===== config.mk =====
export PLATFORM = asap7
export DESIGN_NAME = game_phase_controller
export DESIGN_NICKNAME = d
export VERILOG_FILES = /design/src/rtl/game_pkg.sv /design/src/rtl/key_event_gen.sv /design/src/rtl/game_phase_controller.sv
export SDC_FILE = /design/constraint.sdc
export NUM_CORES = 1
export LEC_CHECK = 0
export BUFFER_PORTS_ARGS = -buffer_cell BUFx4_ASAP7_75t_R
export CORE_ASPECT_RATIO = 0.9
export CORE_MARGIN = 1.5
export CORE_UTILIZATION = 30
export CORNER = WC
export DETAILED_ROUTE_END_ITERATION = 6
export HOLD_SLACK_MARGIN = 8.0
export PLACE_DENSITY = 0.51
export SYNTH_ARGS = -nofsm -noshare
export SYNTH_HDL_FRONTEND = slang
export SYNTH_SLANG_ARGS = --single-unit

===== constraint.sdc =====
# times in ps, capacitances in fF
create_clock -name Clk -period 460 [get_ports Clk]
set_input_delay 46 -clock Clk [delete_from_list [all_inputs] [get_ports Clk]]
set_output_delay 46 -clock Clk [all_outputs]
set_load 1 [all_outputs]

===== src/rtl/game_pkg.sv =====
// Shared types and keycodes for the game phase controller and its key event generator.
package game_pkg;

  typedef enum logic [2:0] {
    PH_TITLE = 3'd0,
    PH_PLAY  = 3'd1,
    PH_PAUSE = 3'd2,
    PH_WIN   = 3'd3,
    PH_LOSE  = 3'd4
  } phase_t;

  typedef enum logic [1:0] {
    DIR_UP    = 2'd0,
    DIR_LEFT  = 2'd1,
    DIR_DOWN  = 2'd2,
    DIR_RIGHT = 2'd3
  } dir_t;

  localparam logic [7:0] KC_ENTER = 8'h28;
  localparam logic [7:0] KC_ESC   = 8'h29;
  localparam logic [7:0] KC_W     = 8'h1A;
  localparam logic [7:0] KC_A     = 8'h04;
  localparam logic [7:0] KC_S     = 8'h16;
  localparam logic [7:0] KC_D     = 8'h07;

  localparam int RPT_CNT_W = 6;
  localparam int END_CNT_W = 7;

  function automatic logic is_move_key(input logic [7:0] kc);
    return (kc == KC_W) || (kc == KC_A) || (kc == KC_S) || (kc == KC_D);
  endfunction

  function automatic logic is_known_key(input logic [7:0] kc);
    return is_move_key(kc) || (kc == KC_ENTER) || (kc == KC_ESC);
  endfunction

  function automatic dir_t key_to_dir(input logic [7:0] kc);
    dir_t d;
    case (kc)
      KC_A:    d = DIR_LEFT;
      KC_S:    d = DIR_DOWN;
      KC_D:    d = DIR_RIGHT;
      default: d = DIR_UP;
    endcase
    return d;
  endfunction

endpackage


===== src/rtl/key_event_gen.sv =====
// Turns the level-held keycode into registered one-cycle press/repeat events.
module key_event_gen
  import game_pkg::*;
#(
  parameter int REPEAT_DELAY = 20,
  parameter int REPEAT_RATE  = 6
) (
  input  logic       Clk,
  input  logic       Reset,
  input  logic [7:0] keycode,
  input  logic       frame_tick,
  output logic       evt,
  output logic [7:0] evt_code,
  output logic       evt_is_repeat
);

  localparam logic [RPT_CNT_W-1:0] DELAY_LD = RPT_CNT_W'(REPEAT_DELAY);
  localparam logic [RPT_CNT_W-1:0] RATE_LD  = RPT_CNT_W'(REPEAT_RATE);

  logic [7:0]           key_q;
  logic [RPT_CNT_W-1:0] rpt_cnt;
  logic [RPT_CNT_W-1:0] rpt_nxt;
  logic                 press;
  logic                 held;
  logic                 rpt_fire;

  always_comb begin
    press    = (keycode != 8'h00) && (keycode != key_q);
    held     = (keycode != 8'h00) && (keycode == key_q);
    rpt_fire = held && frame_tick && (rpt_cnt == RPT_CNT_W'(1));
    rpt_nxt  = rpt_cnt;
    if (keycode == 8'h00) begin
      rpt_nxt = '0;
    end else if (press) begin
      // a press wins over a coincident frame_tick; only movement keys arm the counter
      rpt_nxt = is_move_key(keycode) ? DELAY_LD : '0;
    end else if (held && frame_tick) begin
      if (rpt_cnt == RPT_CNT_W'(1)) begin
        rpt_nxt = RATE_LD;
      end else if (rpt_cnt != '0) begin
        rpt_nxt = rpt_cnt - RPT_CNT_W'(1);
      end
    end
  end

  always_ff @(posedge Clk) begin
    key_q <= keycode;
    if (Reset) begin
      rpt_cnt       <= '0;
      evt           <= 1'b0;
      evt_code      <= 8'h00;
      evt_is_repeat <= 1'b0;
    end else begin
      rpt_cnt       <= rpt_nxt;
      evt           <= (press && is_known_key(keycode)) || rpt_fire;
      evt_code      <= keycode;
      evt_is_repeat <= rpt_fire;
    end
  end

endmodule


===== src/rtl/game_phase_controller.sv =====
// Game phase sequencer: title/play/pause/win/lose FSM with gated movement commands.
//   state    | meaning
//   PH_TITLE | waiting for Enter to start a new game
//   PH_PLAY  | game running, movement commands forwarded
//   PH_PAUSE | frozen; Esc or Enter resumes
//   PH_WIN   | goal reached; Enter returns to title after END_HOLD ticks
//   PH_LOSE  | player died; Enter returns to title after END_HOLD ticks
module game_phase_controller
  import game_pkg::*;
#(
  parameter int REPEAT_DELAY = 20,
  parameter int REPEAT_RATE  = 6,
  parameter int END_HOLD     = 60
) (
  input  logic       Clk,
  input  logic       Reset,
  input  logic [7:0] keycode,
  input  logic       frame_tick,
  input  logic       player_dead,
  input  logic       goal_reached,
  output logic [2:0] phase,
  output logic       play_en,
  output logic       new_game,
  output logic       move_valid,
  output logic [1:0] move_dir
);

  localparam logic [END_CNT_W-1:0] END_LD = END_CNT_W'(END_HOLD);

  logic                 evt;
  logic [7:0]           evt_code;
  logic                 evt_is_repeat;

  phase_t               phase_q;
  phase_t               phase_nxt;
  logic [END_CNT_W-1:0] end_cnt;
  logic [END_CNT_W-1:0] end_nxt;
  logic                 play_en_q;
  logic                 new_game_q;
  logic                 new_game_nxt;
  logic                 mv_q;
  logic                 mv_nxt;
  dir_t                 dir_q;
  dir_t                 dir_nxt;
  logic                 enter_p;
  logic                 esc_p;
  logic                 move_e;

  key_event_gen #(
    .REPEAT_DELAY (REPEAT_DELAY),
    .REPEAT_RATE  (REPEAT_RATE)
  ) u_key_event_gen (
    .Clk           (Clk),
    .Reset         (Reset),
    .keycode       (keycode),
    .frame_tick    (frame_tick),
    .evt           (evt),
    .evt_code      (evt_code),
    .evt_is_repeat (evt_is_repeat)
  );

  always_comb begin
    enter_p      = evt && !evt_is_repeat && (evt_code == KC_ENTER);
    esc_p        = evt && !evt_is_repeat && (evt_code == KC_ESC);
    move_e       = evt && is_move_key(evt_code);
    phase_nxt    = phase_q;
    end_nxt      = end_cnt;
    new_game_nxt = 1'b0;
    mv_nxt       = 1'b0;
    dir_nxt      = dir_q;

    case (phase_q)
      PH_TITLE: begin
        if (enter_p) begin
          phase_nxt    = PH_PLAY;
          new_game_nxt = 1'b1;
        end
      end
      PH_PLAY: begin
        // a move coinciding with a phase exit is dropped
        if (player_dead) begin
          phase_nxt = PH_LOSE;
        end else if (goal_reached) begin
          phase_nxt = PH_WIN;
        end else if (esc_p) begin
          phase_nxt = PH_PAUSE;
        end else if (move_e) begin
          mv_nxt  = 1'b1;
          dir_nxt = key_to_dir(evt_code);
        end
      end
      PH_PAUSE: begin
        if (esc_p || enter_p) begin
          phase_nxt = PH_PLAY;
        end
      end
      PH_WIN, PH_LOSE: begin
        if (frame_tick && (end_cnt != '0)) begin
          end_nxt = end_cnt - END_CNT_W'(1);
        end
        if (enter_p && (end_cnt == '0)) begin
          phase_nxt = PH_TITLE;
        end
      end
      default: begin
        phase_nxt = PH_TITLE;
      end
    endcase

    if ((phase_q == PH_PLAY) && ((phase_nxt == PH_WIN) || (phase_nxt == PH_LOSE))) begin
      end_nxt = END_LD;
    end
  end

  always_ff @(posedge Clk) begin
    if (Reset) begin
      phase_q    <= PH_TITLE;
      end_cnt    <= '0;
      play_en_q  <= 1'b0;
      new_game_q <= 1'b0;
      mv_q       <= 1'b0;
      dir_q      <= DIR_UP;
    end else begin
      phase_q    <= phase_nxt;
      end_cnt    <= end_nxt;
      play_en_q  <= (phase_nxt == PH_PLAY);
      new_game_q <= new_game_nxt;
      mv_q       <= mv_nxt;
      dir_q      <= dir_nxt;
    end
  end

  assign phase      = phase_q;
  assign play_en    = play_en_q;
  assign new_game   = new_game_q;
  assign move_valid = mv_q;
  assign move_dir   = dir_q;

endmodule


Word-level counts from Yosys, hierarchy flattened
Index checks and enable logic that the tools add are counted.
- word-level logic and storage cells: 102
- memories: 0
- output and inout bits: 8
- RAM bits: 0
- latch bits: 0
- memory bits (read-only): 0
- register bits after elaboration: 39
- input port bits: 13
- add/subtract/negate cells: 2
- bitwise operators: 5
- reductions and logical operators: 43
- shift-type cells: 0
- muxes and demuxes: 18
- divide/modulo/power cells: 0
- equality and inequality tests: 22
- order comparisons: 0
- multipliers: 0
- operators with widths (cell ; count):
    two-way mux 6 bit ; 7
    equality test 8 x 3 -> 1 bit (second input constant) ; 4
    equality test 8 x 5 -> 1 bit (second input constant) ; 4
    equality test 8 x 6 -> 1 bit (second input constant) ; 4
    two-way mux 3 bit ; 6
    logical AND 1 bit ; 12
    one-hot mux 3 bit (4 select lines) ; 1
    logical OR 1 bit ; 11
    equality test 3 x 2 -> 1 bit (second input constant) ; 3
    equality test 8 bit ; 1
    zero test 8 bit ; 1
    inequality test 8 bit ; 1
    nonzero test 8 bit ; 1
    OR reduction 2 bit ; 4
    zero test 7 bit ; 1
    nonzero test 7 bit ; 1
    subtractor 7 x 1 -> 7 bit (second input constant) ; 1
    equality test 3 x 1 -> 1 bit (second input constant) ; 2
    equality test 3 bit (second input constant) ; 2
    equality test 6 x 1 -> 1 bit (second input constant) ; 1
    one-hot mux 2 bit (3 select lines) ; 1
    AND reduction 2 bit ; 3
    nonzero test 2 bit ; 3
    nonzero test 6 bit ; 1
    9 further kinds ; 14

Longest topological paths before layout
Gate-level depths: netlist (run 1).
- word-level depth: 12
- gate-level depth with buffers: 7
- mapped depth without buffers: 6

Modules after synthesis
Synthesis (run 1) repeated with hierarchy kept, for this count alone.
- cells, all modules: 225
- area, all modules: 28.898 µm²
- by module, submodules not included (module ; instances ; cells an instance ; seq. area each (µm²) ; area an instance (µm²)):
    key_event_gen ; 1 ; 120 ; 6.998 ; 15.790
    game_phase_controller ; 1 ; 105 ; 4.374 ; 13.107

Least setup slack after synthesis (run 1)
Ideal clock, no wire load.
- path type: register to register
- start point: register u_key_event_gen.evt_code[4]
- end point: register dir_q[1], in the netlist move_dir[1]
- data arrival time: 379.5 ps
- period minus slack after synthesis: 407.8 ps
- cell stages (with the launch flop): 7
- setup time: 28.3 ps
- setup slack: 52.2 ps
- required time: 431.7 ps
- buffers on the path: 0
- cell sequence: DFFHQNx1 > AND3x1 > AND5x1 > AO21x1 > AND4x1 > AND4x1 > OA21x2
- cells in the longest elaborated chain, start to end: 6
- elaborated cells on any way between the ends: 13
- those cells by class: eq/ne (5); mux (1); bitwise (1); reduce/logical (6)
- RTL lines (element ; RTL line ; RTL):
    from (decl) ; key_event_gen.sv:13 ; output logic [7:0] evt_code,
    from (signal assigned) ; key_event_gen.sv:56 ; evt_code <= keycode;
    equality test 8 x 5 -> 1 bit or equality test 8 x 3 -> 1 bit (tied branches) ; game_pkg.sv:30, game_pkg.sv:39 ;
    logical OR 1 bit (3 in series) ; game_pkg.sv:30 ; return (kc == KC_W) || (kc == KC_A) || (kc == KC_S) || (kc == KC_D);
    logical AND 1 bit ; game_phase_controller.sv:65 ; move_e = evt && is_move_key(evt_code);
    AND reduction 5 bit (no line) ; n/a ;
    to (signal assigned) ; game_phase_controller.sv:129 ; dir_q <= dir_nxt;
    to (decl) ; game_phase_controller.sv:43 ; dir_t dir_q;
Parallel ways exist; a longest one is shown, timed or not.
A chain may end at the register's enable or synchronous reset.

Worst setup path in the final report (run 1)
- start point: register phase_q[1], in the netlist phase[1]
- end point: register end_cnt[4]
- cells in the longest elaborated chain, start to end: 9
- elaborated cells on any way between the ends: 21
- those cells by class: eq/ne (6); mux (8); reduce/logical (7)
- RTL lines (element ; RTL line ; RTL):
    from (decl) ; game_phase_controller.sv:34 ; phase_t phase_q;
    from (signal assigned) ; game_phase_controller.sv:124 ; phase_q <= phase_nxt;
    two-way mux 3 bit ; game_phase_controller.sv:85 ; end else if (esc_p) begin
    two-way mux 3 bit ; game_phase_controller.sv:83 ; end else if (goal_reached) begin
    two-way mux 3 bit ; game_phase_controller.sv:81 ; if (player_dead) begin
    one-hot mux 3 bit (4 select lines) ; game_phase_controller.sv:72 ; case (phase_q)
    equality test 3 x 2 -> 1 bit or equality test 3 bit (tied branches) ; game_phase_controller.sv:110 ; if ((phase_q == PH_PLAY) && ((phase_nxt == PH_WIN) || (phase_nxt == PH_LOSE))) begin
    logical OR 1 bit ; game_phase_controller.sv:110 ;
    logical AND 1 bit ; game_phase_controller.sv:110 ;
    nonzero test 2 bit (no line) ; n/a ;
    AND reduction 2 bit (no line) ; n/a ;
    to (signal assigned) ; game_phase_controller.sv:125 ; end_cnt <= end_nxt;
    to (decl) ; game_phase_controller.sv:36 ; logic [END_CNT_W-1:0] end_cnt;
Parallel ways exist; a longest one is shown, timed or not.

==> impl_metrics.py, run 1 <==
metrics = {
    "outcome": {
        "outcome": "finished, final reports clean",
    },
    "critical_path": {
        "required_ps": 545,
        "crit_type": "flip-flop to flip-flop",
        "end_kind": "flip-flop",
        "startpoint_type": "flip-flop",
        "critical_path_peak_fanout": 6,
        "crit_arrival_ps": 512,
    },
    "synth": {
        "syn_inst": 200,
        "avgSynthCellArea_um2": 0.1381,
        "yosys.cell_types.count": 27,
        "syn_nets": 213,
        "seq_area_frac_synth_pct": 41.16,
        "synth-seq-cells": 39,
        "syn_area_um2": 27.63,
        "yosysWarnings": 1,
    },
    "clocking": {
        "post_cts_resize_count": 0,
        "htreeDepth": 2,
        "cts_tree": "built",
        "root_buffer": "BUFx2",
        "path_clk_slew_ps": 58,
        "clock_latency_ps": 82,
        "cts_buffer_depth": 2,
        "numCtsBuffers": 5,
        "clock-sinks": 39,
        "cts_setup_buffers": 0,
    },
    "placement": {
        "post-place-ws_ps": 38.79,
        "dp_hpwl_um": 347.2,
        "gp_congestion": 0.5139,
        "io_buffer_count": 20,
        "place_inst": 288,
        "placed_area_um2": 31.73,
    },
    "layout": {
        "final_util_pct": 37.71,
        "drive_above_1_share_pct": 43.60,
        "layout_commonest_cell": "DFFHQNx1",
        "stdcell_area_um2": 33.93,
        "nets": 262,
        "fin_cells": 316,
        "syn_to_final_growth_pct": 22.80,
        "antennaDiodeCount": 0,
        "final_cell_mix": "DFFHQNx1, BUFx2, INVx1, BUFx4",
    },
    "pwr": {
        "p_leak_nw": 450.1,
        "finalPower_mw": 0.1415,
        "ir_drop_mv": 1.289,
        "p_per_area_mw_per_mm2": 4172,
    },
    "drt": {
        "drc": 0,
        "via_per_inst": 5.791,
        "drt-wirelength-per-cell_um": 1.456,
        "dr.first_iter.drc_count": 45,
        "final_antenna_net_count": 0,
        "vias": 1830,
        "firstDrtPassIters": 4,
        "totalWireLength_um": 460,
    },
    "timing": {
        "rsz0062_at_grt": "no",
        "drv_slew": 0,
        "setup_ws_ps": 32.66,
        "tightest_slew_ps": 157.8,
        "post-route-min-period_ps": 427.3,
        "whs_ps": 28.26,
        "fmax_ghz": 2.340,
        "setup_tns_ps": 0,
        "final.period_utilization_pct": 92.90,
        "slew_headroom_pct": 50.70,
        "hold_viol": 0,
        "finalSetupViolations": 0,
        "fin_worst_skew_ps": 9.479,
    },
    "global_route": {
        "gr-total-overflow": 0,
        "grt_pass1_wl_um": 772,
        "grt_max_degree": 15,
        "grt.total_usage_pct": 3.600,
        "grt_pass1_vias": 1772,
    },
    "floorplanning": {
        "dieArea_um2": 158.7,
        "core_region_area_um2": 89.97,
        "die_y_um": 12.10,
        "rows": 33,
        "io_pins": 21,
        "die_x_um": 13.12,
        "start_util_pct": 30.71,
    },
    "run": {
        "maxCapViolCount": 0,
    },
    "min_path": {
        "hp-class": "input pin to flip-flop",
    },
}
## worst paths after layout
path | depth (start not counted) | start | to | slack [ps]
hold / removal | 4 | Reset | phase[1]$_SDFF_PP0_ | 28
setup reg to reg | 6 | phase[1]$_SDFF_PP0_ | end_cnt[4]$_SDFFE_PP0P_ | 33
setup / recovery | 6 | phase[1]$_SDFF_PP0_ | end_cnt[4]$_SDFFE_PP0P_ | 33
hold reg to reg | 1 | u_key_event_gen.rpt_cnt[4]$_SDFFE_PP0P_ | u_key_event_gen.rpt_cnt[4]$_SDFFE_PP0P_ | 95
## power breakdown
group | total (mW) | internal [mW] | switching, mW
logic | 0.0155 | 0.00912 | 0.00603
clock network | 0.0456 | 0.0179 | 0.0277
registers | 0.0804 | 0.0792 | 0.00117
total | 0.142 | 0.106 | 0.0349
## what timing repair did
item,in CTS,in global routing
endpoints found under the setup margin,0,0
hold buffers,19,1
endpoints found under the hold margin,19,1
## cells in the mapped netlist (all sizes together)
| cell | instances | area share [%] |
|---|---|---|
| OR3 | 6 | 1.9 |
| NAND2 | 12 | 3.8 |
| AO21 | 5 | 1.6 |
| XOR2 | 10 | 5.8 |
| DFFHQN | 39 | 41 |
| AND5 | 6 | 2.5 |
| NOR2 | 7 | 2.2 |
| AOI221 | 2 | 1.5 |
| OR5 | 3 | 1.3 |
| NOR3 | 2 | 1.2 |
| BUF | 7 | 1.9 |
| AO32 | 2 | 0.84 |
| OA211 | 4 | 1.7 |
| AND3 | 13 | 4.1 |
| AOI21 | 2 | 0.84 |
| INV | 22 | 3.5 |
| AO22 | 1 | 0.47 |
| AND2 | 14 | 4.6 |
| NAND3 | 2 | 1.2 |
| AOI211 | 3 | 1.9 |
| OA21 | 12 | 4.4 |
| XNOR2 | 10 | 5.9 |
| OR2 | 3 | 0.95 |
| AND4 | 13 | 4.8 |
## cell families (layout without fill, tap and decap cells)
logic type             Yosys count  after routing  synth area share [%]
buffers and inverters           29             79                 5.383
AND/OR/NAND/NOR                 81             81                 28.55
flip-flops                      39             39                 41.16
XOR/XNOR                        20             20                 11.66
AO/OA/AOI/OAI                   31             31                 13.25
## sequential cells by signal, summed over array words and instances (netlist names)
register / flops
play_en: 1
u_key_event_gen.evt: 1
phase: 3
new_game: 1
move_dir: 2
u_key_event_gen.rpt_cnt: 6
u_key_event_gen.evt_is_repeat: 1
end_cnt: 7
u_key_event_gen.evt_code: 8
u_key_event_gen.key_q: 8
move_valid: 1
## critical path, cell delays in order (launching register included)
cell and delay (ps):
DFFHQNx1 107, INVx1 39, OR3x1 59, AOI211x1 60, AND5x1 75, XNOR2x2 55, OA21x2 36
## cell type report
cell class	count	area, um2
inverter	22	0.9623
clock buffer	6	0.5686
timing repair buffer	49	4.155
multi-input combinational	132	14.77
fill	445	56.05
sequential	39	11.37
clock inverter	2	0.1750
tap	66	1.925
## metal layers
layer	up-vias	routed length (um)	track usage, %
M5	0	6	0.7884
M2	961	222	8.516
M3	71	202	6.652
M4	7	29	1.587
M1	791	-	-
M7	-	0	0
M6	0	0	0
Power figures use the tool's default switching activity.
==> run 2: changes to the inputs <==
--- a/config.mk
+++ b/config.mk
@@ -8,11 +8,12 @@
 export BUFFER_PORTS_ARGS = -buffer_cell BUFx4_ASAP7_75t_R
 export CORE_ASPECT_RATIO = 0.9
 export CORE_MARGIN = 1.5
-export CORE_UTILIZATION = 30
+export CORE_UTILIZATION = 58
 export CORNER = WC
 export DETAILED_ROUTE_END_ITERATION = 6
 export HOLD_SLACK_MARGIN = 8.0
-export PLACE_DENSITY = 0.51
+export PLACE_DENSITY = 0.83
+export RECOVER_POWER = 100
 export SYNTH_ARGS = -nofsm -noshare
 export SYNTH_HDL_FRONTEND = slang
 export SYNTH_SLANG_ARGS = --single-unit
==> run 2 against run 1 <==
Effect of this change:
- via count up 3.1%
- sequential power about the same
- worst hold slack worse by 15 ps
- register-to-register slack about the same
- sequential share of layout area is 1.0 points higher
- critical path depth is the same
- setup slack worse by 0.24 ps
- wire length did not move
- combinational power is essentially flat
- critical path type unchanged
==> impl_metrics.py, run 2 (synthesis gave the netlist of run 1 again) <==
metrics = {
    "outcome": {
        "outcome": "finished, final reports clean",
    },
    "placement": {
        "place_inst": 264,
        "gp_congestion": 0.5560,
        "dp_hpwl_um": 331.1,
        "io_buffer_count": 20,
        "placed_area_um2": 30.85,
    },
    "floorplanning": {
        "rows": 23,
        "io_pins": 21,
        "die_x_um": 10.28,
        "die_y_um": 9.548,
        "start_util_pct": 61.49,
        "dieArea_um2": 98.11,
        "core_region_area_um2": 44.94,
    },
    "drt": {
        "drc": 0,
        "wl_m2_um": 180,
        "drt-wirelength-per-cell_um": 1.581,
        "firstDrtPassIters": 4,
        "route.m4.wl_um": 35,
        "m3_length_um": 226,
        "vias": 1886,
        "totalWireLength_um": 460,
        "final_antenna_net_count": 0,
        "via_per_inst": 6.481,
        "dr.first_iter.drc_count": 33,
    },
    "timing": {
        "slew_headroom_pct": 50.55,
        "finalSetupViolations": 0,
        "post-route-min-period_ps": 427.6,
        "drv_slew": 0,
        "final.period_utilization_pct": 92.95,
        "fmax_ghz": 2.339,
        "setup_tns_ps": 0,
        "fin_worst_skew_ps": 8.602,
        "hold_viol": 0,
        "tightest_slew_ps": 158.2,
        "rsz0062_at_grt": "no",
    },
    "global_route": {
        "grt_pass1_wl_um": 766,
        "grt_pass1_vias": 1789,
        "gr-total-overflow": 0,
        "grt.total_usage_pct": 5.877,
        "grt_max_degree": 15,
    },
    "pwr": {
        "p_per_area_mw_per_mm2": 4303,
        "finalPower_mw": 0.1417,
        "ir_drop_mv": 1.945,
        "p_leak_nw": 441.5,
    },
    "min_path": {
        "hp-class": "input pin to flip-flop",
    },
    "layout": {
        "regArea_um2": 11.37,
        "final_cell_mix": "DFFHQNx1, BUFx2, INVx1, BUFx4, AND2x2",
        "antennaDiodeCount": 0,
        "fill_cells": 215,
        "multi_input_area_um2": 14.71,
        "syn_to_final_growth_pct": 19.21,
        "final_util_pct": 73.30,
        "drive_above_1_share_pct": 42.45,
        "nets": 257,
        "layout_commonest_cell": "DFFHQNx1",
        "top_regs": "u_key_event_gen.evt_code: 8 flops, u_key_event_gen.key_q: 8 flops, end_cnt: 7 flops",
        "stdcell_area_um2": 32.94,
        "fin_cells": 291,
    },
    "clocking": {
        "cts_setup_buffers": 0,
        "root_buffer": "BUFx2",
        "clock_latency_ps": 81,
        "numCtsBuffers": 5,
        "path_clk_slew_ps": 60,
        "post_cts_resize_count": 0,
        "cts_hold_buf": 19,
        "cts_buffer_depth": 2,
        "htreeDepth": 2,
        "cts_tree": "built",
        "clock-sinks": 39,
    },
    "critical_path": {
        "end_kind": "flip-flop",
        "ff2ff_setup_slack_ps": 32,
        "crit_type": "flip-flop to flip-flop",
        "critPathLaunch": "phase[2]$_SDFF_PP0_",
        "required_ps": 549,
        "crit_end": "end_cnt[4]$_SDFFE_PP0P_",
        "crit_arrival_ps": 516,
        "startpoint_type": "flip-flop",
        "reg2reg_depth": 6,
        "critical_path_peak_fanout": 7,
        "reg2reg_to": "end_cnt[4]$_SDFFE_PP0P_",
        "timing.rr.start": "phase[2]$_SDFF_PP0_",
    },
    "run": {
        "maxCapViolCount": 0,
    },
}
==> run 2: cell count changes in the layout (fill, tap and decap cells not counted), sizes merged <==
cell | previous run | this run
BUF | 55 | 51
INV | 24 | 23
==> run 2: per-stage QoR <==
stage	hold slack, ps	setup WS, ps
detailed placement	73.08	23.59
floorplan	29.98	52.21
CTS	12.37	32.19
global route	8.472	21.91
global placement	72.14	29.86
finish	12.97	32.43
==> run 2: layout make-up <==
type                       instances  area share [%]
sequential                        39           34.53
clock buffer                       7           2.081
clock inverter                     1          0.2213
tap                               46           4.073
inverter                          22           2.922
timing repair buffer              44           11.51
multi-input combinational        132           44.67
==> run 2: report_power, final <==
group,switching [mW],internal [mW]
registers,0.00118,0.0791
clock network,0.0263,0.0197
logic,0.00613,0.00889
==> run 2: worst min path at each step <==
stage | from | end | slack (ps) | cells past startpoint
floorplan | keycode[0] | u_key_event_gen.key_q[0]$_DFF_P_ | 30 | 0
global placement | keycode[6] | u_key_event_gen.key_q[6]$_DFF_P_ | 72 | 1
detailed placement | keycode[7] | u_key_event_gen.key_q[7]$_DFF_P_ | 73 | 1
CTS | frame_tick | u_key_event_gen.evt_is_repeat$_SDFF_PP0_ | 12 | 2
global route | frame_tick | u_key_event_gen.evt_is_repeat$_SDFF_PP0_ | 8 | 2
finish | frame_tick | u_key_event_gen.evt_is_repeat$_SDFF_PP0_ | 13 | 2
==> run 2: critical path: stages, from the launching register on <==
cell and delay, ps:
DFFHQNx1 118, INVx1 36, OR3x1 59, AOI211x1 58, AND5x1 74, XNOR2x2 55
OA21x2 36
==> run 2: routing by layer <==
metal | up-vias | GRT usage [%] | part of all wire [%]
M7 | - | 0 | 0
M6 | 0 | 0 | 0
M5 | 2 | 2.309 | 3.9
M4 | 15 | 2.050 | 7.6
M3 | 113 | 12.27 | 49
M2 | 976 | 11.93 | 39
M1 | 780 | - | -
==> run 3: changes to the inputs <==
==> constraint.sdc (replaced) <==
# times in ps, capacitances in fF
create_clock -name Clk -period 470 [get_ports Clk]
set_input_delay 47 -clock Clk [delete_from_list [all_inputs] [get_ports Clk]]
set_output_delay 47 -clock Clk [all_outputs]
set_load 1 [all_outputs]
==> run 3 against run 2 <==
Effect of this change:
- clock skew decreased by 1.3 ps
- sequential power decreased by 2%
- register-to-register slack improved by 5 ps
- flip-flop and latch count unchanged
- clock power down 13%
- wire length is 5.2% lower
- critical endpoint unchanged
- sequential share of layout area grew 0.25 points
- via count shrank 2.0%
- non-clock buffer count decreased by 2
- setup slack better by 4.9 ps
- final cell count decreased by 0.69%
- combinational power fell by 4%
==> impl_metrics.py, run 3 (synthesis gave the netlist of run 1 again) <==
metrics = {
    "global_route": {
        "grt_max_degree": 15,
        "grt_pass1_wl_um": 742,
        "gr-total-overflow": 0,
        "grt_pass1_vias": 1811,
        "m2_usage_pct": 11.39,
        "busiest_layer": "M3",
        "gr-usage-m3_pct": 11.91,
        "grt.total_usage_pct": 5.661,
        "grt_util_m4_pct": 1.728,
    },
    "clocking": {
        "cts_tree": "built",
        "path_clk_slew_ps": 54,
        "numCtsBuffers": 5,
        "cts_buffer_depth": 2,
        "clock-sinks": 39,
        "htreeDepth": 2,
        "clock_latency_ps": 78,
        "root_buffer": "BUFx2",
    },
    "floorplanning": {
        "rows": 23,
        "start_util_pct": 61.49,
        "die_y_um": 9.548,
        "die_x_um": 10.28,
        "dieArea_um2": 98.11,
        "io_pins": 21,
        "core_region_area_um2": 44.94,
    },
    "timing": {
        "rsz0062_at_grt": "no",
        "setup_tns_ps": 0,
        "whs_ps": 13.36,
        "fmax_ghz": 2.311,
        "post-route-min-period_ps": 432.7,
        "final.period_utilization_pct": 92.07,
        "finalSetupViolations": 0,
        "hold_viol": 0,
        "drv_slew": 0,
        "fin_worst_skew_ps": 7.278,
        "slew_headroom_pct": 53.05,
        "tightest_slew_ps": 150.3,
    },
    "critical_path": {
        "reg2reg_depth": 6,
        "end_kind": "flip-flop",
        "slowest_delay_ps": 112,
        "critical_path_peak_fanout": 6,
        "timing.rr.start": "phase[0]$_SDFF_PP0_",
        "critPathTopFamily": "simple AND/OR/NAND/NOR gates",
        "critPathSlowestCell": "DFFHQNx1",
        "startpoint_type": "flip-flop",
        "path_depth": 6,
        "crit_chain": "INVx1, OR3x1, AOI211x1, AND5x1, XNOR2x2, OA21x2",
        "reg2reg_to": "end_cnt[4]$_SDFFE_PP0P_",
        "crit_end": "end_cnt[4]$_SDFFE_PP0P_",
        "cp_num_buf_inv": 1,
        "critPathLaunch": "phase[0]$_SDFF_PP0_",
        "crit_arrival_ps": 512,
        "ff2ff_setup_slack_ps": 37,
        "required_ps": 549,
        "crit_type": "flip-flop to flip-flop",
    },
    "min_path": {
        "hp-class": "input pin to flip-flop",
        "holdPathStages": 3,
    },
    "drt": {
        "firstDrtPassIters": 3,
        "drt-wirelength-per-cell_um": 1.509,
        "totalWireLength_um": 436,
        "dr.first_iter.drc_count": 13,
        "drc": 0,
        "via_per_inst": 6.394,
        "final_antenna_net_count": 0,
        "vias": 1848,
    },
    "outcome": {
        "outcome": "finished, final reports clean",
    },
    "layout": {
        "antennaDiodeCount": 0,
        "top_regs": "u_key_event_gen.evt_code: 8 flops, u_key_event_gen.key_q: 8 flops, end_cnt: 7 flops",
        "final_cell_mix": "DFFHQNx1, BUFx2, INVx1, BUFx4, AND2x2",
        "nets": 255,
        "layout_commonest_cell": "DFFHQNx1",
        "syn_to_final_growth_pct": 18.36,
        "fill_cells": 200,
        "drive_above_1_share_pct": 41.98,
    },
    "placement": {
        "io_buffer_count": 20,
        "gp_congestion": 0.5396,
        "dp_hpwl_um": 333.7,
    },
    "run": {
        "maxCapViolCount": 0,
    },
    "pwr": {
        "p_per_area_mw_per_mm2": 4081,
        "ir_drop_mv": 1.854,
        "p_leak_nw": 437.2,
    },
}
==> run 3: worst min-delay path by stage <==
stage                     from                               end
floorplan           keycode[0]  u_key_event_gen.key_q[0]$_DFF_P_
global placement    keycode[6]  u_key_event_gen.key_q[6]$_DFF_P_
detailed placement  keycode[6]  u_key_event_gen.key_q[6]$_DFF_P_
CTS                 keycode[5]  u_key_event_gen.key_q[5]$_DFF_P_
global route             Reset           end_cnt[1]$_SDFFE_PP0P_
finish                   Reset           end_cnt[1]$_SDFFE_PP0P_
==> run 3: report_power, final <==
part | switching [mW] | internal, mW | total, mW
Sequential | 0.00117 | 0.0774 | 0.0787
Combinational | 0.00580 | 0.00854 | 0.0147
Clock | 0.0240 | 0.0161 | 0.0401
Total | 0.0310 | 0.102 | 0.133
==> run 3: stage by stage <==
stage / instances / total power [mW] / setup slack, ps / instance area (um2) / utilization [%]
after floorplan: 200 / 0.09040 / 62.21 / 27.63 / -
after global placement: 264 / 0.09441 / 39.17 / 30.85 / 68.66
after detailed placement: 264 / 0.09465 / 32.03 / 30.85 / 68.66
after CTS: 286 / 0.1336 / 36.82 / 32.54 / 72.42
after global routing: 289 / 0.1370 / 22.24 / 32.70 / 72.78
final: 289 / 0.1335 / 37.28 / 32.70 / 72.78
==> run 3: worst reg2reg max path, stage by stage (launching register included) <==
cell      delay, ps
DFFHQNx1        112
INVx1            40
OR3x1            58
AOI211x1         58
AND5x1           74
XNOR2x2          55
OA21x2           36
==> run 3: repair_timing <==
| item | CTS | global route |
|---|---|---|
| setup buffers | 0 | 0 |
| endpoints found under the hold margin | 12 | 3 |
| resized for setup | 0 | 0 |
| hold buffers | 14 | 3 |
==> run 3: cell type report <==
type / count / area (um2) / area share [%]
clock buffer: 8 / 0.6707 / 2.051
inverter: 22 / 0.9623 / 2.942
multi-input combinational: 132 / 14.71 / 44.98
sequential: 39 / 11.37 / 34.77
tap: 46 / 1.341 / 4.102
timing repair buffer: 42 / 3.645 / 11.15
==> run 3: routing by layer <==
layer  wire length (um)  part of all wire (%)
M2                  173                    40
M3                  216                    50
M4                   29                   6.7
M5                   17                   3.9
M6                    0                     0
M7                    0                     0
